===== src/rtl/dual_button_debounce.sv =====
// Two-channel button conditioner. Each raw button input is synchronized into
// clk, optionally inverted to active-high, and debounced by a four-state FSM
// with a stability counter. The outputs are clean registered levels that feed
// the pulse/toggle register's s1/s2 inputs.

module dual_button_debounce_ch #(
  parameter int DEBOUNCE_CYCLES = 50000,
  parameter int CNT_W           = 16,
  parameter bit ACTIVE_LOW      = 1'b0
) (
  input  logic clk,
  input  logic rst,
  input  logic raw,
  output logic level,
  output logic waiting
);

  typedef enum logic [1:0] {IDLE_LO, WAIT_HI, IDLE_HI, WAIT_LO} state_t;

  localparam logic [CNT_W-1:0] LAST = CNT_W'(DEBOUNCE_CYCLES - 1);

  logic [1:0]       sync_ff;
  logic             sync;
  state_t           state;
  logic [CNT_W-1:0] cnt;

  // Two-flop synchronizer. It resets to the idle raw level so that no press
  // is seen after reset.
  always_ff @(posedge clk) begin
    if (rst) sync_ff <= {2{ACTIVE_LOW}};
    else     sync_ff <= {sync_ff[0], raw};
  end

  assign sync = sync_ff[1] ^ ACTIVE_LOW;

  // Debounce FSM. Any deviation in a WAIT state returns the channel to its
  // idle state, so qualification always restarts from zero.
  always_ff @(posedge clk) begin
    if (rst) begin
      state   <= IDLE_LO;
      cnt     <= '0;
      level   <= 1'b0;
      waiting <= 1'b0;
    end else begin
      case (state)
        IDLE_LO: if (sync) begin
          state   <= WAIT_HI;
          cnt     <= '0;
          waiting <= 1'b1;
        end
        WAIT_HI: begin
          if (!sync) begin
            state   <= IDLE_LO;
            cnt     <= '0;
            waiting <= 1'b0;
          end else if (cnt == LAST) begin
            state   <= IDLE_HI;
            cnt     <= '0;
            level   <= 1'b1;
            waiting <= 1'b0;
          end else begin
            cnt <= cnt + 1'b1;
          end
        end
        IDLE_HI: if (!sync) begin
          state   <= WAIT_LO;
          cnt     <= '0;
          waiting <= 1'b1;
        end
        WAIT_LO: begin
          if (sync) begin
            state   <= IDLE_HI;
            cnt     <= '0;
            waiting <= 1'b0;
          end else if (cnt == LAST) begin
            state   <= IDLE_LO;
            cnt     <= '0;
            level   <= 1'b0;
            waiting <= 1'b0;
          end else begin
            cnt <= cnt + 1'b1;
          end
        end
        default: begin
          state   <= IDLE_LO;
          cnt     <= '0;
          level   <= 1'b0;
          waiting <= 1'b0;
        end
      endcase
    end
  end

endmodule

module dual_button_debounce #(
  parameter int DEBOUNCE_CYCLES = 50000,
  parameter int CNT_W           = 16,
  parameter bit ACTIVE_LOW      = 1'b0
) (
  input  logic clk,
  input  logic rst,
  input  logic btn1_raw,
  input  logic btn2_raw,
  output logic s1,
  output logic s2,
  output logic busy
);

  localparam int NUM_LANES = 2;

  logic [NUM_LANES-1:0] raw;
  logic [NUM_LANES-1:0] level;
  logic [NUM_LANES-1:0] waiting;

  assign raw = {btn2_raw, btn1_raw};

  // The channels are fully independent and share nothing but clock and reset.
  for (genvar g = 0; g < NUM_LANES; g++) begin : g_ch
    dual_button_debounce_ch #(
      .DEBOUNCE_CYCLES(DEBOUNCE_CYCLES),
      .CNT_W          (CNT_W),
      .ACTIVE_LOW     (ACTIVE_LOW)
    ) u_ch (
      .clk    (clk),
      .rst    (rst),
      .raw    (raw[g]),
      .level  (level[g]),
      .waiting(waiting[g])
    );
  end

  assign s1 = level[0];
  assign s2 = level[1];
  // busy is an OR of per-channel flops that track the WAIT states, so it
  // carries no combinational path from the raw inputs.
  assign busy = |waiting;

endmodule

===== config.mk =====
export PLATFORM = asap7
export DESIGN_NAME = dual_button_debounce
export DESIGN_NICKNAME = d
export VERILOG_FILES = /design/src/rtl/dual_button_debounce.sv
export SDC_FILE = /design/constraint.sdc
export NUM_CORES = 1
export LEC_CHECK = 0
export BUFFER_PORTS_ARGS = -buffer_cell BUFx2_ASAP7_75t_R
export CORE_MARGIN = 2
export CORE_UTILIZATION = 55
export CORNER = WC
export CTS_BUF_LIST = BUFx16f_ASAP7_75t_R
export CTS_CLUSTER_SIZE = 25
export DETAILED_ROUTE_END_ITERATION = 8
export PLACE_DENSITY_LB_ADDON = 0.1
export SYNTH_ARGS = -nofsm -noshare
export SYNTH_HDL_FRONTEND = slang
export SYNTH_SLANG_ARGS = --single-unit

===== constraint.sdc =====
# times in ps, capacitances in fF
create_clock -name clk -period 490 [get_ports clk]
set_clock_uncertainty 15 [all_clocks]
set_input_delay 147 -clock clk [delete_from_list [all_inputs] [get_ports clk]]
set_output_delay 147 -clock clk [all_outputs]
set_load 0.5 [all_outputs]

# Word level (Yosys, flattened, before mapping)
# Cells that the tools add are included.
# Widths: inputs -> output; s select.
[totals] ff_bits=44 input_bits=4 out_inout_bits=3 wordCells=95
[op_classes] addsub=2 eq_ne=24 muxes=48 n_reduce_logical=11
[ops] operator="$mux 16" count=10
[ops] operator="$pmux 16 s4" count=2
[ops] operator="$add 16x1->16 const B" count=2
[ops] operator="$eq 16x16->1 const B" count=2
[ops] operator="$mux 2" count=12
[ops] operator="$mux 1" count=18
[ops] operator="$ne 2x1->1 const B" count=8
[ops] operator="$pmux 2 s4" count=2
[ops] operator="$reduce_and 5->1" count=2
[ops] operator="$eq 2x2->1 const B" count=4
[ops] operator="$ne 2x2->1 const B" count=4
[ops] operator="$pmux 1 s4" count=2
[ops] operator="$reduce_and 4->1" count=2
[ops] operator="$ne 3x1->1 const B" count=2
[ops] operator="$ne 3x3->1 const B" count=2
[ops] operator="$eq 2x1->1 const B" count=2
[ops] operator="$logic_not 2->1" count=2
[ops] operator="$pmux 1 s2" count=2
[ops] operator="$reduce_and 2->1" count=2
[ops] operator="$reduce_bool 2->1" count=2
[ops] operator="$reduce_or 2->1" count=1

# Depth between registers and ports, before layout
# Gate-level depths: netlist (run 1).
[logic_depth] word_depth=4 depth_mapped=6 ltp_nobuf=5

# Hierarchy
# Synthesis (run 1) repeated with hierarchy kept, for this count alone.
[unflattened] hier_cells=297 hier_area_um2=36.260
[by_module_without_submodules] module="dual_button_debounce_ch (g_ch[0].u_ch)" instances=1 cells_per_inst=150 area_each_um2=18.312 seq_area_each_um2=6.415
[by_module_without_submodules] module="dual_button_debounce_ch (g_ch[1].u_ch)" instances=1 cells_per_inst=146 area_each_um2=17.773 seq_area_each_um2=6.415
[by_module_without_submodules] module="dual_button_debounce" instances=1 cells_per_inst=1 area_each_um2=0.175 seq_area_each_um2=0.000

# Worst setup path after synthesis (run 1)
# Ideal clock, no wire load.
[synth_timing] path_type="reg-to-reg" start="reg g_ch[0].u_ch.cnt[0]" end="reg g_ch[0].u_ch.cnt[15]" setup_time_ps=27.5 arrival_time_ps=455.2 required_ps=447.5 path_slack_ps=-7.7 stages_incl_launch_ff=7 n_path_buf=1 synth_period_minus_slack_ps=497.7 cell_sequence="DFFHQNx1 OR5x2 OR5x1 BUFx3 OR5x1 XOR2x2 AND2x4"
[synth_via] elab_chain_cells=4 word_cells_on_any_way=6 cone_classes="add/sub: 1; eq/ne: 1; mux: 4"
[synth_lines] element="start, declared" line_no="25" text="logic [CNT_W-1:0] cnt;"
[synth_lines] element="start signal, assigned" line_no="62" text="cnt <= cnt + 1'b1;"
[synth_lines] element="start signal, assigned" line_no="81" text="cnt <= cnt + 1'b1;"
[synth_lines] element="$add 16x1->16 / $eq 16x16->1 (equally long branches)"
[synth_lines] element="$mux 16 (*)" line_no="56, 75"
[synth_lines] element="$mux 16, on equally long branches" line_no="71, 52"
[synth_lines] element="$pmux 16 s4 (*)" line_no="45" text="case (state)"
# Mark *: on every way between the ends. The rest lies on a longest branch, timed or not.
# A chain may end at the register's enable or synchronous reset.

# Worst setup path after layout (run 1)
[layout_timing] start="reg g_ch[0].u_ch.cnt[3]" end="reg g_ch[0].u_ch.waiting"
[layout_via] elab_chain_cells=4 word_cells_on_any_way=5 cone_classes="eq/ne: 1; mux: 4"
[layout_lines] element="$eq 16x16->1 (*)" line_no="56, 75"
[layout_lines] element="$mux 1 (*)"
[layout_lines] element="$mux 1, on equally long branches"
[layout_lines] element="$pmux 1 s4 (*)"
[layout_lines] element="end signal, assigned" line_no="55" text="waiting <= 1'b0;"
[layout_lines] element="end signal, assigned" line_no="60" text="waiting <= 1'b0;"
[layout_lines] element="end signal, assigned" line_no="74" text="waiting <= 1'b0;"
[layout_lines] element="end, declared" line_no="15" text="output logic waiting"
# Marks and branches as above.

==> results.ini, run 1 <==
[sta]
fmax_ghz = 2.14
maxSlewViolCount = 0
post-route-period-util = 0.952
rsz0062_at_grt = no
setup_viol = 0
slew_headroom = 0.631
hold_viol_final = 0
worstMarginPinSlew_ps = 118
post-route-min-period_ps = 467

[synthesis]
synth_most_common_cell = DFFHQNx1
async_reset_ff_frac = 0
avgSynthCellArea_um2 = 0.128
ys_top_cells_by_count = DFFHQNx1, INVx1, AO21x1
ys_types = 33
synth_top_cell_by_area = DFFHQNx1
synth_area_leaders = DFFHQNx1, AO21x1, INVx1, OR4x1, AND2x2
synth.ff_latch_count = 44
synth_fp_nets = 261
ys_seq_area_frac = 0.389
synthFlopType = DFFHQNx1
syn_area_um2 = 33.0
synth_cells = 257
yosys_warnings = 1
synth_top_area_frac = 0.389

[clocking]
cts_tree = built
numCtsBuffers = 5
cts_resized = 0
clock_path_buffers = 2
htree_levels = 2
post-cts-setup-buffers = 0
path_clk_slew_ps = 16
clock_sinks = 44
cts_hold_buffers = 0
clk_latency_ps = 56
clockRootBuffer = BUFx16f

[route]
drtPass1Iterations = 2
wl_per_cell_um = 1.64
num_vias = 2274
ant_nets = 0
drtIter0Drc = 104
dr_wl_m4_um = 51
drt-m2-wl_um = 237
via_per_inst = 6.83
drc_errors = 0
finalWirelength_um = 547
route.m3.wl_um = 251

[floorplanning]
die_w_um = 11.7
start_util = 0.569
dieArea_um2 = 138
ios = 7
fp.dieH_um = 11.7
num_rows = 28
fp.coreArea_um2 = 58.0

[power]
ir_worst_vdd_v = 0.00198
leakage_nw = 468
power_density_nw_per_um2 = 4900
p_total_uw = 183

[min_path]
hp-class = flip-flop to flip-flop
hp-start = g_ch[0].u_ch.sync_ff[0]
min_to = g_ch[0].u_ch.sync_ff[1]
hold_depth = 1

[setup_path]
worstPathCellList = BUFx2 > OR4x2 > OR5x1 > OA21x2 > OR2x2 > AO22x1
r2r_cells = 6
crit_path_start_kind = flip-flop
r2r_setup_slack_ps = 23
end_kind = flip-flop
cp.required_ps = 523
arrival_ps = 500
crit_slowest_cell = OR5x1
crit_type = flip-flop to flip-flop
crit_fanout = 11
r2r-start = g_ch[0].u_ch.cnt[3]
worstReg2RegEnd = g_ch[0].u_ch.waiting
max_stage_delay_ps = 94

[layout]
register_area_um2 = 12.8
antennaDiodeCount = 0
nFillCells = 294
fin_util = 0.642
multi_input_area_um2 = 17.8
drive_gt1_frac = 0.296
syn_to_final_growth_pct = 12.9
fin_nets = 281

[global_route]
grt-ovfl-total = 0
grt_usage = 0.0515
grt_max_degree = 13
grt_pass1_wl_um = 934
grt_pass1_vias = 2143

[job]
max-cap-violations = 0

[placement]
numPortBuffers = 6
dp_hpwl_um = 409
gp_congestion = 0.540

[run_status]
status = completed

## power by group
part           internal [mW]  leakage, nW  switching (mW)  total (mW)
Clock                 0.0557         36.4          0.0312      0.0869
Sequential            0.0857          112        0.000856      0.0867
Combinational        0.00401          319         0.00468     0.00901
Total                  0.145          468          0.0368       0.183
## area by class of cell
cell class,count,area share
tap,56,0.0439
inverter,34,0.0399
clock inverter,2,0.00274
sequential,44,0.345
clock buffer,5,0.0431
timing repair buffer,24,0.0470
multi-input combinational,168,0.479
## state kept, by name, indices dropped and copies added (netlist names)
register           count
g_ch.u_ch.level        2
g_ch.u_ch.waiting      2
g_ch.u_ch.sync_ff      4
g_ch.u_ch.state        4
g_ch.u_ch.cnt         32
## worst max-delay path by stage
stage	from	to	slack, ps	depth (start not counted)
6_report	g_ch[0].u_ch.cnt[3]	g_ch[0].u_ch.waiting	23	6
5_1_grt	g_ch[0].u_ch.cnt[3]	g_ch[0].u_ch.waiting	13	6
4_1_cts	g_ch[0].u_ch.cnt[3]	g_ch[0].u_ch.waiting	26	6
3_5_place_dp	g_ch[0].u_ch.cnt[4]	g_ch[0].u_ch.cnt[15]	29	5
3_3_place_gp	g_ch[0].u_ch.cnt[4]	g_ch[0].u_ch.cnt[15]	29	5
2_1_floorplan	g_ch[0].u_ch.cnt[0]	g_ch[0].u_ch.cnt[15]	-8	6
## stage by stage
step	hold slack, ps	cells	setup TNS [ps]	worst slack, ps	cell area (um^2)
after detailed placement	59.6	326	0	28.8	35.5
after CTS	60.0	333	0	25.7	37.2
after global routing	61.2	333	0	12.6	37.2
after global placement	57.4	326	0	29.2	35.5
after floorplan	56.7	257	-8.59	-7.71	33.0
final	58.7	333	0	23.5	37.2
## worst max-delay path: cells and delay by family, from the launching register on
kind                   cells  cell delay, ps
buffers and inverters      1              38
flip-flops                 1              77
AND/OR/NAND/NOR            3             219
AO/OA/AOI/OAI              2             108
## layer usage
layer / global-route usage / share of wire / vias to the layer above
M1: - / - / 940
M2: 0.120 / 0.43 / 1223
M3: 0.0984 / 0.46 / 105
M4: 0.0192 / 0.093 / 6
M5: 0.0125 / 0.013 / 0
M6: 0 / 0 / 0
M7: 0 / 0 / -
## cell usage in the layout (no fill, tap or decap), types with 8 or more instances in the layout
| cell type | synthesis | routed |
|---|---|---|
| INVx1 | 34 | 35 |
| OR2x2 | 8 | 8 |
| OR3x1 | 9 | 9 |
| AND2x2 | 14 | 14 |
| BUFx2 | 9 | 24 |
| AO21x1 | 20 | 20 |
| NOR2x1 | 10 | 10 |
| OA21x2 | 9 | 9 |
| OR4x1 | 14 | 14 |
| NAND2x1 | 14 | 14 |
| AND3x1 | 12 | 12 |
| DFFHQNx1 | 44 | 44 |
| OR5x1 | 9 | 9 |
## logic make-up after synthesis
group,Yosys count,share of synthesized area
compound gates,56,0.193
xor+xnor,6,0.0292
buf+inv,45,0.0703
flops,44,0.389
simple gates,106,0.319
Power figures use the tool's default switching activity.
==> inputs of run 2 (changes only) <==
CORE_ASPECT_RATIO = 1.4   (was default)
CORE_MARGIN = 2.5   (was 2)
CORE_UTILIZATION = 52   (was 55)
==> results.ini, run 2 (synthesis gave the netlist of run 1 again) <==
[clocking]
clock_sinks = 44  ; unchanged
cts_hold_buffers = 0  ; unchanged
htree_levels = 2  ; unchanged
clk_latency_ps = 55  ; about the same
cts_resized = 0  ; unchanged
clock_path_buffers = 2  ; unchanged
clockRootBuffer = BUFx16f
post-cts-setup-buffers = 0  ; unchanged
path_clk_slew_ps = 15  ; about the same
numCtsBuffers = 5  ; unchanged
cts_tree = built

[placement]
numPortBuffers = 6  ; unchanged
dp_hpwl_um = 415  ; +1.5%
gp_congestion = 0.555  ; +2.8%
place_area_um2 = 35.7  ; +0.37%

[layout]
reg_top3 = g_ch.u_ch.cnt: 32 flops, g_ch.u_ch.state: 4 flops, g_ch.u_ch.sync_ff: 4 flops
fin_nets = 278  ; -1.1%
layout_commonest_cell = DFFHQNx1
nFillCells = 332  ; +13%
final_area_um2 = 37.4  ; +0.35%
mostFrequentLayoutCells = DFFHQNx1, INVx1, BUFx2, AO21x1
largest_register_ffs = 32  ; unchanged
syn_to_final_growth_pct = 13.3
antennaDiodeCount = 0  ; unchanged
drive_gt1_frac = 0.288  ; -0.00771
top_register = g_ch.u_ch.cnt

[global_route]
grt_max_degree = 13  ; unchanged
grt_pass1_wl_um = 897  ; -4.0%
grt_pass1_vias = 2172  ; +1.4%
grt-ovfl-total = 0  ; unchanged
grt_usage = 0.0391  ; -0.0124

[sta]
setup_viol = 0  ; unchanged
maxSlewViolCount = 0  ; unchanged
post-route-min-period_ps = 472  ; +5.43 ps
worstMarginPinSlew_ps = 118  ; +0.206 ps
hold_viol_final = 0  ; unchanged
fmax_ghz = 2.12  ; -1.2%
tns_ps = 0  ; unchanged
post-route-period-util = 0.963  ; +0.0111
rsz0062_at_grt = no
slew_headroom = 0.630  ; -0.000643

[floorplanning]
dieArea_um2 = 169  ; +23%
ios = 7  ; unchanged
fp.coreArea_um2 = 61.0  ; +5.2%
start_util = 0.541  ; -0.0280
num_rows = 34  ; +21%
fp.dieH_um = 14.4  ; +23%
die_w_um = 11.7  ; -0.11%

[route]
drtPass1Iterations = 4  ; +2
via_per_inst = 6.48  ; -5.2%
drtIter0Drc = 39  ; -63%
finalWirelength_um = 537  ; -1.8%
num_vias = 2215  ; -2.6%
wl_per_cell_um = 1.57  ; -4.4%
drc_errors = 0  ; unchanged
ant_nets = 0  ; unchanged

[power]
power_density_nw_per_um2 = 4860  ; -0.97%
ir_worst_vdd_v = 0.00217  ; +9.3%
leakage_nw = 463  ; -1.0%

[min_path]
hp-class = flip-flop to flip-flop

[setup_path]
arrival_ps = 494  ; -6 ps
end_kind = flip-flop
crit_type = flip-flop to flip-flop
crit_fanout = 6  ; -5
crit_path_start_kind = flip-flop
cp.required_ps = 512  ; -11 ps
r2r_setup_slack_ps = 18  ; -5 ps

[job]
max-cap-violations = 0  ; unchanged

[run_status]
status = completed

[run 2: power breakdown]
part,leakage [nW],switching (mW),internal [mW]
Sequential,112,0.000852,0.0857
Combinational,315,0.00459,0.00398
Clock,36.4,0.0302,0.0557
Total,463,0.0356,0.145
[run 2: worst max-delay path, stage by stage (launching register included)]
cell,delay (ps)
DFFHQNx1,89
OR5x2,90
OR5x1,97
OR5x1,81
XOR2x2,54
AND2x4,26
[run 2: cell type report]
class / instances / area (um^2) / share of cell area
multi-input combinational: 168 / 17.8 / 0.477
clock inverter: 2 / 0.102 / 0.00273
inverter: 34 / 1.49 / 0.0398
tap: 68 / 1.98 / 0.0531
clock buffer: 5 / 1.60 / 0.0429
sequential: 44 / 12.8 / 0.343
timing repair buffer: 21 / 1.53 / 0.0410
[run 2: metal layers]
layer / global-route usage / routed length, um / up-vias
M2: 0.0686 / 193 / 1196
M5: 0.0161 / 20 / 0
M6: 0 / 0 / 0
M4: 0.0102 / 22 / 17
M1: - / - / 934
M7: 0 / 0 / -
M3: 0.0920 / 300 / 68
[run 2: worst paths after layout]
check / start / to / depth (start not counted)
setup / recovery: g_ch[0].u_ch.cnt[2] / g_ch[0].u_ch.cnt[15] / 5
hold / removal: g_ch[1].u_ch.sync_ff[0] / g_ch[1].u_ch.sync_ff[1] / 1
setup reg to reg: g_ch[0].u_ch.cnt[2] / g_ch[0].u_ch.cnt[15] / 5
hold reg to reg: g_ch[1].u_ch.sync_ff[0] / g_ch[1].u_ch.sync_ff[1] / 1
[run 2: through the flow]
stage	instances	worst slack, ps	power (mW)	util	hold WS [ps]
floorplan	257	-7.71	0.0957	-	56.7
global placement	335	17.7	0.0978	0.585	56.9
detailed placement	335	15.5	0.0978	0.585	57.5
CTS	342	19.1	0.183	0.613	57.8
global route	342	6.24	0.185	0.613	59.3
finish	342	18.1	0.181	0.613	57.2
==> inputs of run 3 (changes only) <==
CORE_UTILIZATION = 45   (was 52)
CTS_CLUSTER_DIAMETER = 30   (was default)
PLACE_DENSITY_LB_ADDON = 0.3   (was 0.1)
==> results.ini, run 3 (synthesis gave the netlist of run 1 again) <==
[floorplanning]
fp.coreArea_um2 = 69.8  ; +14%
die_w_um = 12.2  ; +4.3%
num_rows = 36  ; +5.9%
fp.dieH_um = 15.1  ; +4.9%
ios = 7  ; unchanged
start_util = 0.472  ; -0.0685
dieArea_um2 = 185  ; +9.4%

[global_route]
grt_usage = 0.0369  ; -0.00221
grt_pass1_vias = 2131  ; -1.9%
grt_pass1_wl_um = 921  ; +2.7%
grt-ovfl-total = 0  ; unchanged
grt_max_degree = 14  ; +1

[setup_path]
cp.required_ps = 512  ; about the same
crit_slowest_cell = OR5x2
arrival_ps = 483  ; -11 ps
worstPathCellList = OR5x2 > OR5x1 > OR5x1 > XOR2x2 > AND2x4
max_stage_delay_ps = 89  ; -8 ps
cpMostUsedCell = OR5x1
crit_fanout = 4  ; -2
crit_path_start_kind = flip-flop
end_kind = flip-flop
crit_type = flip-flop to flip-flop

[layout]
fin_nets = 276  ; -0.72%
reg_top3 = g_ch.u_ch.cnt: 32 flops, g_ch.u_ch.state: 4 flops, g_ch.u_ch.sync_ff: 4 flops
top_register = g_ch.u_ch.cnt
mostFrequentLayoutCells = DFFHQNx1, INVx1, AO21x1, BUFx2
layout_commonest_cell = DFFHQNx1
stdcell_count = 345  ; +0.88%
drive_gt1_frac = 0.286  ; -0.00261
largest_register_ffs = 32  ; unchanged
antennaDiodeCount = 0  ; unchanged
syn_to_final_growth_pct = 13.4

[route]
wl_per_cell_um = 1.58  ; +0.42%
route.m3.wl_um = 302  ; +0.67%
num_vias = 2162  ; -2.4%
ant_nets = 0  ; unchanged
finalWirelength_um = 544  ; +1.3%
dr_wl_m4_um = 26  ; +18%
drt-m2-wl_um = 202  ; +4.7%
drtPass1Iterations = 4  ; unchanged
drc_errors = 0  ; unchanged
drtIter0Drc = 99  ; +150%
via_per_inst = 6.27  ; -3.2%

[sta]
post-route-min-period_ps = 461  ; -11.4 ps
fmax_ghz = 2.17  ; +2.5%
slew_headroom = 0.629  ; -0.00115
post-route-period-util = 0.940  ; -0.0232
timing.final.ws_setup_ps = 29.4  ; +11.4 ps
worstMarginPinSlew_ps = 119  ; +0.368 ps
tns_ps = 0  ; unchanged
setup_viol = 0  ; unchanged
hold_viol_final = 0  ; unchanged
maxSlewViolCount = 0  ; unchanged
rsz0062_at_grt = no

[power]
p_total_uw = 184  ; +1.6%
leakage_nw = 462  ; -0.20%
ir_worst_vdd_v = 0.00158  ; -27%
power_density_nw_per_um2 = 4930  ; +1.5%

[job]
max-cap-violations = 0  ; unchanged

[clocking]
clk_latency_ps = 56  ; about the same
htree_levels = 2  ; unchanged
cts_resized = 0  ; unchanged
path_clk_slew_ps = 17  ; +2 ps
clock_path_buffers = 2  ; unchanged
cts_tree = built
clockRootBuffer = BUFx16f
clock_sinks = 44  ; unchanged
cts_hold_buffers = 0  ; unchanged
post-cts-setup-buffers = 0  ; unchanged
numCtsBuffers = 5  ; unchanged

[placement]
place_worst_setup_slack_ps = 27.4  ; +12.0 ps
dp_hpwl_um = 412  ; -0.80%
numPortBuffers = 6  ; unchanged
place_inst = 337  ; +0.60%
gp_congestion = 0.542  ; -2.4%

[min_path]
hp-class = flip-flop to flip-flop

[run_status]
status = completed

[run 3: cell types whose count changed in the layout (fill, tap and decap cells not counted), sizes merged]
cell,before,now
BUF,26,24
INV,36,37
[run 3: per-layer routing]
metal / up-vias / share of wire / global-route usage
M7: - / 0 / 0
M2: 1170 / 0.37 / 0.0691
M1: 931 / - / -
M5: 0 / 0.022 / 0.0111
M3: 48 / 0.56 / 0.0843
M4: 13 / 0.048 / 0.0123
M6: 0 / 0 / 0
[run 3: per-stage QoR]
step                hold WS [ps]  area, um^2   util
floorplan                   56.7        33.0      -
global placement            57.4        35.6  0.510
detailed placement          58.0        35.6  0.510
CTS                         58.4        37.4  0.536
global route                59.6        37.4  0.536
finish                      57.8        37.4  0.536
[run 3: area by class of cell]
| type | count | area (um^2) |
|---|---|---|
| Clock buffer | 5 | 1.60 |
| Clock inverter | 3 | 0.175 |
| Fill cell | 377 | 32.4 |
| Inverter | 34 | 1.49 |
| Multi-Input combinational cell | 168 | 17.8 |
| Sequential cell | 44 | 12.8 |
| Tap cell | 72 | 2.10 |
| Timing Repair Buffer | 19 | 1.39 |
[run 3: path summary, 6_finish.rpt]
| kind | from | end | slack (ps) | cells past startpoint |
|---|---|---|---|---|
| worst max-delay path | g_ch[0].u_ch.cnt[2] | g_ch[0].u_ch.cnt[15] | 29 | 5 |
| worst max register to register | g_ch[0].u_ch.cnt[2] | g_ch[0].u_ch.cnt[15] | 29 | 5 |
| worst min-delay path | g_ch[0].u_ch.sync_ff[0] | g_ch[0].u_ch.sync_ff[1] | 58 | 1 |
| worst min register to register | g_ch[0].u_ch.sync_ff[0] | g_ch[0].u_ch.sync_ff[1] | 58 | 1 |
[run 3: worst max-delay path: cells and delay by family (launching register included)]
kind	cells	cell delay [ps]
XOR/XNOR	1	54
flip-flops	1	89
AND/OR/NAND/NOR	4	283
[run 3: power by group]
group | total (mW) | internal (mW) | switching (mW) | leakage [nW]
sequential | 0.0866 | 0.0856 | 0.000854 | 112
combinational | 0.00870 | 0.00380 | 0.00459 | 313
clock | 0.0892 | 0.0564 | 0.0327 | 37.5
total | 0.184 | 0.146 | 0.0382 | 462
